## config.mk

```make
export PLATFORM = ihp-sg13g2
export DESIGN_NAME = gmii_to_rgmii
export DESIGN_NICKNAME = d
export VERILOG_FILES = /design/src/rtl/gmii_to_rgmii.sv
export SDC_FILE = /design/constraint.sdc
export NUM_CORES = 1
export LEC_CHECK = 0
export BUFFER_PORTS_ARGS = -buffer_cell sg13g2_buf_2
export CAP_MARGIN = 25
export CORE_UTILIZATION = 55
export DETAILED_ROUTE_END_ITERATION = 16
export HOLD_SLACK_MARGIN = 0.06
export PLACE_DENSITY = 0.85
export SKIP_CTS_REPAIR_TIMING = 1
export SYNTH_ARGS = -nofsm -noshare
export SYNTH_HDL_FRONTEND = slang
export SYNTH_SLANG_ARGS = --single-unit
```

## constraint.sdc

```tcl
create_clock -name gmii_tx_clk -period 2.5 [get_ports gmii_tx_clk]
set_input_delay 0.25 -clock gmii_tx_clk [delete_from_list [all_inputs] [get_ports gmii_tx_clk]]
set_output_delay 0.25 -clock gmii_tx_clk [all_outputs]
set_load 0.02 [all_outputs]
```

## src/rtl/gmii_to_rgmii.sv

```systemverilog
// Transmit-side GMII to RGMII converter: registered byte path, same-edge DDR nibble mux,
// forwarded TXC and per-frame debug counters.
module gmii_to_rgmii #(
   parameter int PIPE_STAGES = 1,
   parameter int TXC_INVERT  = 0,
   parameter int CNT_W       = 16
) (
   input  logic             gmii_tx_clk,
   input  logic             reset,
   input  logic [7:0]       gmii_txd,
   input  logic             gmii_tx_en,
   input  logic             gmii_tx_er,
   output logic [3:0]       rgmii_txd,
   output logic             rgmii_tx_clk,
   output logic             rgmii_tx_ctl,
   output logic [CNT_W-1:0] tx_frame_cnt,
   output logic [CNT_W-1:0] tx_err_cnt
);

   // each stage holds {txd, en, er}
   logic [9:0] stage [PIPE_STAGES];
   logic [7:0] s_d;
   logic       s_en;
   logic       s_er;
   logic       r_en;
   logic       r_er;
   logic       en_d;
   logic       err_flag;
   logic       frame_end;
   logic [4:0] neg_q;

   always_ff @(posedge gmii_tx_clk) begin
      if (reset) begin
         for (int i = 0; i < PIPE_STAGES; i++) stage[i] <= '0;
      end else begin
         stage[0] <= {gmii_txd, gmii_tx_en, gmii_tx_er};
         for (int i = 1; i < PIPE_STAGES; i++) stage[i] <= stage[i-1];
      end
   end

   assign s_d  = stage[PIPE_STAGES-1][9:2];
   assign s_en = stage[PIPE_STAGES-1][1];
   assign s_er = stage[PIPE_STAGES-1][0];
   assign r_en = stage[0][1];
   assign r_er = stage[0][0];

   // Low-half values come from the same registered byte, latched at the falling edge,
   // so each half-period shows nibbles of exactly one byte.
   always_ff @(negedge gmii_tx_clk) begin
      neg_q <= {s_d[7:4], s_en ^ s_er};
   end

   always_comb begin
      rgmii_txd    = neg_q[4:1];
      rgmii_tx_ctl = neg_q[0];
      if (gmii_tx_clk) begin
         rgmii_txd    = s_d[3:0];
         rgmii_tx_ctl = s_en;
      end
   end

   assign rgmii_tx_clk = (TXC_INVERT != 0) ? ~gmii_tx_clk : gmii_tx_clk;

   assign frame_end = en_d & ~r_en;

   always_ff @(posedge gmii_tx_clk) begin
      if (reset) begin
         en_d         <= 1'b0;
         err_flag     <= 1'b0;
         tx_frame_cnt <= '0;
         tx_err_cnt   <= '0;
      end else begin
         en_d <= r_en;
         if (frame_end) begin
            tx_frame_cnt <= tx_frame_cnt + 1'b1;
            if (err_flag) tx_err_cnt <= tx_err_cnt + 1'b1;
            err_flag <= 1'b0;
         end else if (r_en && r_er) begin
            err_flag <= 1'b1;
         end
      end
   end

endmodule

```

=== Word level (Yosys, flattened, before mapping) ===
Memories as Yosys holds them, arrays and structs flattened.
Cells that the tools add are included.

* Multiplexer cells: 7
* Reductions and logical operators: 4
* Bitwise logic cells: 3
* Add/sub/neg operators: 2

{| class="wikitable"
|+ Operators by type and width
! kind !! number
|-
| 16-bit by 1-bit adder with 16-bit output, second input constant || 2
|-
| 10-bit two-way mux || 1
|-
| 10-bit OR reduction || 1
|-
| 1-bit two-way mux || 5
|-
| 4-bit two-way mux || 1
|-
| 2-bit AND reduction || 1
|-
| 2-bit OR reduction || 1
|-
| 1-bit AND || 1
|-
| 1-bit logical AND || 1
|-
| 1-bit inverter || 1
|-
| 1-bit bitwise XOR || 1
|}

* Bits in writable memories: 10
* Input bits: 12
* Word-level logic and storage cells: 22
* Memories kept: 1
* Register bits: 39
* Output and inout port bits: 38

{| class="wikitable"
|+ Memories
! name !! words !! bits a word !! rd ports !! clocked after Yosys merged registers in !! wr ports !! line !! source
|-
| stage || 1 || 10 || 1 || 0 || 1 || 21 || <nowiki>logic [9:0] stage [PIPE_STAGES];</nowiki>
|}

=== Logic depth before layout (Yosys ltp) ===
Gate-level depths: netlist (run 1).

* Depth after elaboration: 3
* Depth in mapped cells: 6
* Gate-level depth less buffers: 4

==> run_results.csv, run 1 <==
group,metric,value,unit
outcome,status,"complete, no violations",
critical_path,worstSetupStartpointType,"flop",
grt,grt_pass1_vias,1731,
power_and_ir_drop,p_clk_share,32.7,%
cells_and_area,area_delta_synth_final,24.4,%
floorplanning,start_util,58.1,%
cells_and_area,final_nets,345,
yosys,ys_ff_latch,49,
critical_path,crit_path_max_incr_delay,170,ps
drt,drt-initial-drc-count,101,
sta,fin_setup_tns,0,ps
job,cap_viol_max_count,0,
power_and_ir_drop,p_int,1.36,mW
drt,antenna_left,0,
grt,grt_pass1_wl,10700,um
yosys,ys_seq_area_share,57.5,%
critical_path,cp_data_arrival_time,1930,ps
critical_path,cp_data_required_time,2250,ps
sta,slew_headroom,84.3,%
placement,dpl.hpwl,5040,um
cells_and_area,design_area,5190,um^2
critical_path,critPathTopFamily,"flip-flops",
cells_and_area,drive_gt1_share,20.1,%
floorplanning,die_x,122,um
clock_tree,clock_latency,300,ps
drt,wl_per_cell,19.8,um
drt,vias_per_cell,5.02,
yosys,syn_area_per_cell,19.0,um^2
power_and_ir_drop,swShare,17.4,%
sta,finalHoldViolCount,0,
critical_path,cp_num_buf_inv,1,
clock_tree,cts_tree,"done",
yosys,synthCells,219,
critical_path,crit_fanout,1,
yosys,syn_area,4170,um^2
hold_path,hold_path.class,"in -> reg",
power_and_ir_drop,power_frac_comb,2.1,%
critical_path,crit_path_end_kind,"output pin",
power_and_ir_drop,p_per_area,318,nW/um^2
placement,portBuffers,49,
critical_path,cp_cell_sequence,"mux2_1 -> buf_2",
cells_and_area,antenna_cells,0,
clock_tree,path_clk_slew,50,ps
floorplanning,nWellTaps,0,
power_and_ir_drop,irDropWorstVdd,0.00272,V
floorplanning,die_y,122,um
floorplanning,ioPinCount,50,
grt,grt-ovfl-total,0,
sta,slew_viol_final,0,
drt,dr.pass1.iters,4,
grt,grt_use_total,6.67,%
sta,worstMarginPinSlew,393,ps
power_and_ir_drop,leakagePower,150,nW
placement,gp_congestion,0.468,
placement,dpl_cell_area,4930,um^2
sta,setup_viol,0,
floorplanning,placementRows,22,
drt,totalWireLength,6710,um
yosys,yosys_warnings,1,
sta,drv_fanout,0,
grt,antenna_found_initial,0,
yosys,synth_cell_types,29,
drt,vias,1702,
cells_and_area,nFillCells,337,
power_and_ir_drop,finalPower,1.65,mW
sta,rsz0062_at_grt,"false",
power_and_ir_drop,power_frac_seq,65.2,%
drt,post-route-drc-count,0,
sta,fin_worst_skew,17.9,ps
floorplanning,coreArea,7190,um^2
critical_path,crit_slowest_cell,"dfrbpq_1",
grt,grt_max_degree,9,
floorplanning,dieArea,14900,um^2
critical_path,crit_type,"reg -> out",
power_and_ir_drop,p_sw,288,uW
[cell type report]
cell class / instances / area, um^2 / area share [%]
inverter: 9 / 49.0 / 0.944
sequential: 49 / 2400 / 46.3
timing repair buffer: 53 / 463 / 8.92
clock buffer: 20 / 250 / 4.83
clock inverter: 12 / 65.3 / 1.26
tie: 49 / 356 / 6.86
multi-input combinational: 147 / 1600 / 30.9
[path summary, 6_finish.rpt]
| check | from | endpoint | slack (ps) | cells after the start |
|---|---|---|---|---|
| max | neg_q[4] | rgmii_txd[3] | 320 | 2 |
| min | gmii_tx_en | stage[0][1] | 90 | 2 |
| max reg2reg | stage[0][1] | neg_q[0] | 740 | 1 |
| min reg2reg | err_flag | err_flag | 340 | 2 |
[routing by layer]
metal   vias up  routed length (um)  share of wire [%]  track usage [%]
Metal2      698                3890                 58             18.6
Metal3       34                2600                 39             9.24
Metal5        -                   2              0.030                0
Metal4        2                 221                3.3                0
Metal1      968                   -                  -                -
[synth_stat cells (all sizes together)]
cell | n | area [um^2]
and2 | 6 | 54.4
nor3 | 4 | 36.3
xnor2 | 5 | 72.6
or2 | 1 | 9.07
and4 | 2 | 29.0
buf | 12 | 105
o21ai | 11 | 99.8
nand3 | 6 | 54.4
nor4 | 3 | 65.3
dfrbpq | 49 | 2400
a22oi | 1 | 10.8
nand2 | 7 | 50.8
xor2 | 11 | 160
mux2 | 11 | 200
or3 | 5 | 65.3
nand4 | 10 | 109
tiehi | 1 | 7.26
a21oi | 11 | 99.8
nand3b | 6 | 76.2
nand2b | 1 | 14.5
and3 | 3 | 38.1
nor2b | 16 | 149
inv | 10 | 54.4
or4 | 2 | 29.0
nor2 | 25 | 181
[logic make-up (layout without fill, tap and decap cells)]
logic type	after synthesis	after routing	synth area share, %
xor gates and xnor gates	16	16	5.57
AOI/OAI and AO/OA	23	23	5.04
and+or+nand+nor	97	97	23.1
other	1	49	0.174
muxes	11	11	4.78
DFF	49	49	57.5
buffers and inverters	22	94	3.83
[per-stage QoR]
stage,hold WS (ps),setup slack [ps],utilization [%],cells
floorplan,302,684,-,267
global placement,316,653,68.6,314
detailed placement,324,637,68.6,314
CTS,81.8,310,72.2,339
global route,60.9,252,72.2,339
finish,94.7,320,72.2,339
[cell usage in the layout (no fill, tap or decap)]
cell      Yosys  final
and2_1        6      6
or3_1         4      4
a22oi_1       1      1
buf_1         8     11
nand3_1       6      6
a21oi_1      11     11
or4_1         2      2
or2_1         1      1
or3_2         1      1
inv_1        10     21
buf_4         2     13
nand3b_1      6      6
nor2_1       25     25
nand2_1       7      7
nor2b_2       1      1
and4_1        2      2
and3_1        3      3
nor4_2        3      3
xor2_1       11     11
xnor2_1       5      5
nand4_1      10     10
nand2b_2      1      1
nor2b_1      15     15
buf_2         2     49
tiehi         1     49
dfrbpq_1     49     49
o21ai_1      11     11
mux2_1       11     11
nor3_1        4      4
[power by group through the flow]
| stage | logic, mW | clock network, mW | registers (mW) |
|---|---|---|---|
| after floorplan | 0.0223 | 0.116 | 1.09 |
| after global placement | 0.0334 | 0.119 | 1.09 |
| after detailed placement | 0.0342 | 0.119 | 1.09 |
| after CTS | 0.0343 | 0.554 | 1.08 |
| after global routing | 0.0400 | 0.605 | 1.08 |
| final | 0.0352 | 0.540 | 1.08 |
[flip-flops by register name, indices dropped and copies added, names as in the netlist]
name / cells
tx_frame_cnt: 16
tx_err_cnt: 16
neg_q: 5
err_flag: 1
en_d: 1
stage: 10
Power figures use the tool's default switching activity.
==> inputs of run 2 (changes only) <==
- clock period: 2.5 -> 2.63 ns (I/O delays scaled with it)
==> run 2 against run 1 <==
  * Hold slack lost 1.7 ps
  * Critical path depth unchanged
  * Highest routed layer is now Metal4
  * Clock skew grew 2.9 ps
  * Flip-flop and latch count is the same
  * Wire length barely moved
  * Largest power group unchanged
  * Critical path type unchanged
==> run_results.csv, run 2 (synthesis gave the netlist of run 1 again) <==
group,metric,value,unit
outcome,status,"complete, no violations",
drt,totalWireLength,6710,um
placement,gp_congestion,0.470,
critical_path,crit_path_end_kind,"output pin",
floorplanning,die_x,122,um
floorplanning,ioPinCount,50,
grt,grt_pass1_vias,1698,
critical_path,cp_num_buf_inv,1,
power_and_ir_drop,p_per_area,305,nW/um^2
cells_and_area,final_cells,339,
critical_path,worstSetupStartpointType,"flop",
floorplanning,placementRows,22,
critical_path,cp_cell_sequence,"mux2_1 -> buf_2",
critical_path,cp_data_arrival_time,2000,ps
placement,place_ws,701,ps
sta,fin_worst_skew,20.8,ps
grt,grt-ovfl-total,0,
power_and_ir_drop,leakagePower,149,nW
drt,wl_per_cell,19.8,um
grt,grt_use_total,6.73,%
floorplanning,nWellTaps,0,
drt,metal3_length,2710,um
floorplanning,coreArea,7190,um^2
sta,rsz0062_at_grt,"false",
clock_tree,cts_tree,"done",
critical_path,critPathTopFamily,"flip-flops",
sta,worstMarginPinSlew,400,ps
critical_path,crit_path_max_incr_delay,170,ps
drt,dr.pass1.iters,4,
drt,antenna_left,0,
placement,dpl.hpwl,4960,um
critical_path,r2r_start,"stage[0][1]",
hold_path,min_path_cells,2,
drt,wl_metal2,3880,um
cells_and_area,area_delta_synth_final,24.4,%
critical_path,r2r_slack,800,ps
cells_and_area,top_regs,"tx_err_cnt (16), tx_frame_cnt (16), stage (10)",
power_and_ir_drop,irDropWorstVdd,0.00132,V
drt,vias_per_cell,5.14,
sta,finalHoldViolCount,0,
critical_path,cp_data_required_time,2370,ps
drt,drt-initial-drc-count,89,
grt,antenna_found_initial,0,
critical_path,crit_fanout,1,
critical_path,r2r-end,"neg_q[0]",
drt,vias,1744,
hold_path,whs_endpoint,"stage[0][2]",
floorplanning,start_util,58.1,%
cells_and_area,final_nets,345,
cells_and_area,nFillCells,329,
job,cap_viol_max_count,0,
clock_tree,clock_latency,310,ps
floorplanning,die_y,122,um
hold_path,min_from,"gmii_txd[0]",
critical_path,r2r_cells,1,
placement,portBuffers,49,
placement,dp.cells,314,
sta,setup_viol,0,
sta,slew_viol_final,0,
sta,drv_fanout,0,
sta,layout_setup_ws,371,ps
cells_and_area,drive_gt1_share,20.1,%
power_and_ir_drop,finalPower,1.58,mW
critical_path,crit_slowest_cell,"dfrbpq_1",
cells_and_area,final_cell_mix,"49 x dfrbpq_1, 49 x tiehi, 49 x buf_2, 25 x nor2_1, 21 x inv_1",
grt,grt_pass1_wl,10600,um
cells_and_area,antenna_cells,0,
critical_path,crit_cells,2,
critical_path,crit_type,"reg -> out",
drt,wl_metal4,118,um
floorplanning,dieArea,14900,um^2
hold_path,hold_path.class,"in -> reg",
grt,grt_max_degree,9,
sta,fin_setup_tns,0,ps
clock_tree,path_clk_slew,50,ps
sta,slew_headroom,84.0,%
drt,post-route-drc-count,0,
-- run 2: cell counts in the layout (fill, tap and decap cells not counted) --
Identical to the previous run, type by type.
-- run 2: final cells by class --
class                           instances  area (um^2)  area share, %
Clock buffer                           20          250           4.83
Multi-Input combinational cell        147         1600           30.9
Sequential cell                        49         2400           46.3
Timing Repair Buffer                   53          463           8.92
Inverter                                9         49.0          0.944
Tie cell                               49          356           6.86
Clock inverter                         12         65.3           1.26
-- run 2: worst max-delay path by stage --
stage | to | slack [ps] | start
floorplan | rgmii_tx_ctl | 740 | gmii_tx_clk
global placement | rgmii_tx_ctl | 700 | neg_q[0]
detailed placement | rgmii_txd[0] | 700 | neg_q[1]
CTS | rgmii_txd[1] | 360 | neg_q[2]
global route | rgmii_txd[1] | 320 | neg_q[2]
finish | rgmii_txd[1] | 370 | neg_q[2]
-- run 2: power by group --
group | switching (mW) | total [mW] | internal (mW)
Sequential | 0.00366 | 1.02 | 1.02
Combinational | 0.0208 | 0.0335 | 0.0127
Clock | 0.263 | 0.527 | 0.264
Total | 0.287 | 1.58 | 1.30
-- run 2: stage by stage --
step / area [um^2] / utilization [%] / hold slack, ps
after floorplan: 4520 / - / 302
after global placement: 4930 / 68.6 / 317
after detailed placement: 4930 / 68.6 / 329
after CTS: 5190 / 72.2 / 86.1
after global routing: 5190 / 72.2 / 68.2
final: 5190 / 72.2 / 93.0
-- run 2: layer usage --
metal / vias up / part of all wire [%] / global-route usage (%)
Metal1: 969 / - / -
Metal2: 741 / 58 / 18.9
Metal3: 34 / 40 / 9.16
Metal4: 0 / 1.8 / 0.0320
Metal5: - / 0 / 0
==> inputs of run 3 (changes only) <==
--- a/config.mk
+++ b/config.mk
@@ -8,8 +8,8 @@
 export BUFFER_PORTS_ARGS = -buffer_cell sg13g2_buf_2
 export CAP_MARGIN = 25
-export CORE_UTILIZATION = 55
+export CORE_UTILIZATION = 45
 export DETAILED_ROUTE_END_ITERATION = 16
 export HOLD_SLACK_MARGIN = 0.06
-export PLACE_DENSITY = 0.85
+export PLACE_DENSITY = 0.72
 export SKIP_CTS_REPAIR_TIMING = 1
 export SYNTH_ARGS = -nofsm -noshare
==> constraint.sdc (replaced) <==
create_clock -name gmii_tx_clk -period 2.63 [get_ports gmii_tx_clk]
set_input_delay 0 -clock gmii_tx_clk [delete_from_list [all_inputs] [get_ports gmii_tx_clk]]
set_output_delay 0 -clock gmii_tx_clk [all_outputs]
set_load 0.02 [all_outputs]
==> run 3 against run 2 <==
  * Die area increased by 16%
  * Via count decreased by 3.2%
  * Worst setup slack better by 270 ps
  * Critical path depth unchanged
  * Power is 0.20% higher
  * Combinational power up 27%
  * Global-route usage fell by 1.1 points
==> run_results.csv, run 3 (synthesis gave the netlist of run 1 again) <==
group,metric,value,unit
sta,drv_fanout,0,
cells_and_area,final_cell_mix,"49 x dfrbpq_1, 49 x tiehi, 49 x buf_2, 25 x nor2_1, 21 x inv_1",
floorplanning,start_util,46.0,%
power_and_ir_drop,power_frac_seq,64.5,%
critical_path,crit_slowest_cell,"dfrbpq_1",
drt,dr.pass1.iters,4,
power_and_ir_drop,irDropWorstVdd,0.00175,V
grt,grt_pass1_wl,10600,um
critical_path,cp_data_required_time,2630,ps
clock_tree,clock_latency,300,ps
critical_path,worstSetupStartpointType,"flop",
sta,slew_viol_final,0,
sta,fin_setup_tns,0,ps
drt,antenna_left,0,
placement,gp_congestion,0.471,
power_and_ir_drop,p_int,1.30,mW
critical_path,crit_fanout,1,
floorplanning,die_y,131,um
grt,grt_use_total,5.62,%
cells_and_area,top_regs,"tx_err_cnt (16), tx_frame_cnt (16), stage (10)",
cells_and_area,final_nets,356,
drt,totalWireLength,6500,um
power_and_ir_drop,swShare,17.7,%
drt,vias_per_cell,4.83,
critical_path,cp_cell_sequence,"mux2_1 -> buf_2",
clock_tree,path_clk_slew,50,ps
sta,slew_headroom,83.7,%
outcome,status,"complete, no violations",
critical_path,critPathTopFamily,"flip-flops",
drt,wl_per_cell,18.6,um
floorplanning,dieArea,17200,um^2
clock_tree,cts_tree,"done",
critical_path,crit_path_max_incr_delay,170,ps
sta,setup_viol,0,
floorplanning,die_x,131,um
grt,grt_max_degree,9,
cells_and_area,area_delta_synth_final,28.7,%
grt,antenna_found_initial,0,
critical_path,cp_data_arrival_time,1990,ps
floorplanning,coreArea,9070,um^2
cells_and_area,antenna_cells,0,
grt,grt-ovfl-total,0,
sta,finalHoldViolCount,0,
floorplanning,placementRows,25,
power_and_ir_drop,p_sw,281,uW
hold_path,hold_path.class,"in -> reg",
drt,drt-initial-drc-count,110,
power_and_ir_drop,p_clk_share,32.8,%
critical_path,crit_type,"reg -> out",
critical_path,crit_path_end_kind,"output pin",
job,cap_viol_max_count,0,
grt,grt_pass1_vias,1744,
sta,fin_worst_skew,19.6,ps
sta,worstMarginPinSlew,409,ps
drt,post-route-drc-count,0,
power_and_ir_drop,leakagePower,257,nW
floorplanning,nWellTaps,0,
power_and_ir_drop,p_per_area,295,nW/um^2
placement,portBuffers,49,
power_and_ir_drop,finalPower,1.59,mW
sta,rsz0062_at_grt,"false",
critical_path,cp_num_buf_inv,1,
floorplanning,ioPinCount,50,
placement,dpl.hpwl,4880,um
drt,vias,1689,
cells_and_area,drive_gt1_share,19.4,%
power_and_ir_drop,power_frac_comb,2.7,%
[run 3: cell types whose count changed in the layout (fill, tap and decap cells not counted)]
cell / previous run / this run
dlygate4sd3_1: 0 / 11
[run 3: cell type report]
cell class                      count  area [um^2]
Fill cell                         486         3710
Sequential cell                    49         2400
Multi-Input combinational cell    147         1600
Timing Repair Buffer               64          642
Tie cell                           49          356
Clock buffer                       20          250
Clock inverter                     12         65.3
Inverter                            9         49.0
[run 3: through the flow]
step	hold WS, ps	utilization, %	worst slack [ps]	cells	area [um^2]
floorplan	90.1	-	870	267	4520
global placement	76.1	54.4	853	314	4930
detailed placement	76.1	54.4	842	314	4930
CTS	-173	57.2	620	339	5190
global route	187	59.2	585	350	5370
finish	213	59.2	637	350	5370
[run 3: tightest hold or removal path, stage by stage]
cell           delay [ps]
dlygate4sd3_1         360
buf_2                  70
nor2b_1                60
[run 3: worst paths after layout]
path,start,endpoint,slack (ps),cells after the start
hold reg to reg,tx_frame_cnt[14],tx_frame_cnt[14],340,2
setup reg to reg,stage[0][1],neg_q[0],780,1
setup / recovery,neg_q[0],rgmii_tx_ctl,640,2
hold / removal,gmii_txd[7],stage[0][9],210,3
[run 3: per-layer routing]
layer   vias up  global-route usage (%)  wire [um]
Metal2      689                    15.6       3890
Metal3       10                    7.89       2590
Metal4        0                       0         27
Metal1      990                       -          -
Metal5        -                       0          0
[run 3: power by group through the flow]
stage	clock, mW	combinational (mW)	sequential [mW]
floorplan	0.111	0.0212	1.04
global placement	0.113	0.0318	1.04
detailed placement	0.113	0.0321	1.04
CTS	0.534	0.0323	1.02
global route	0.578	0.0482	1.02
finish	0.520	0.0427	1.02
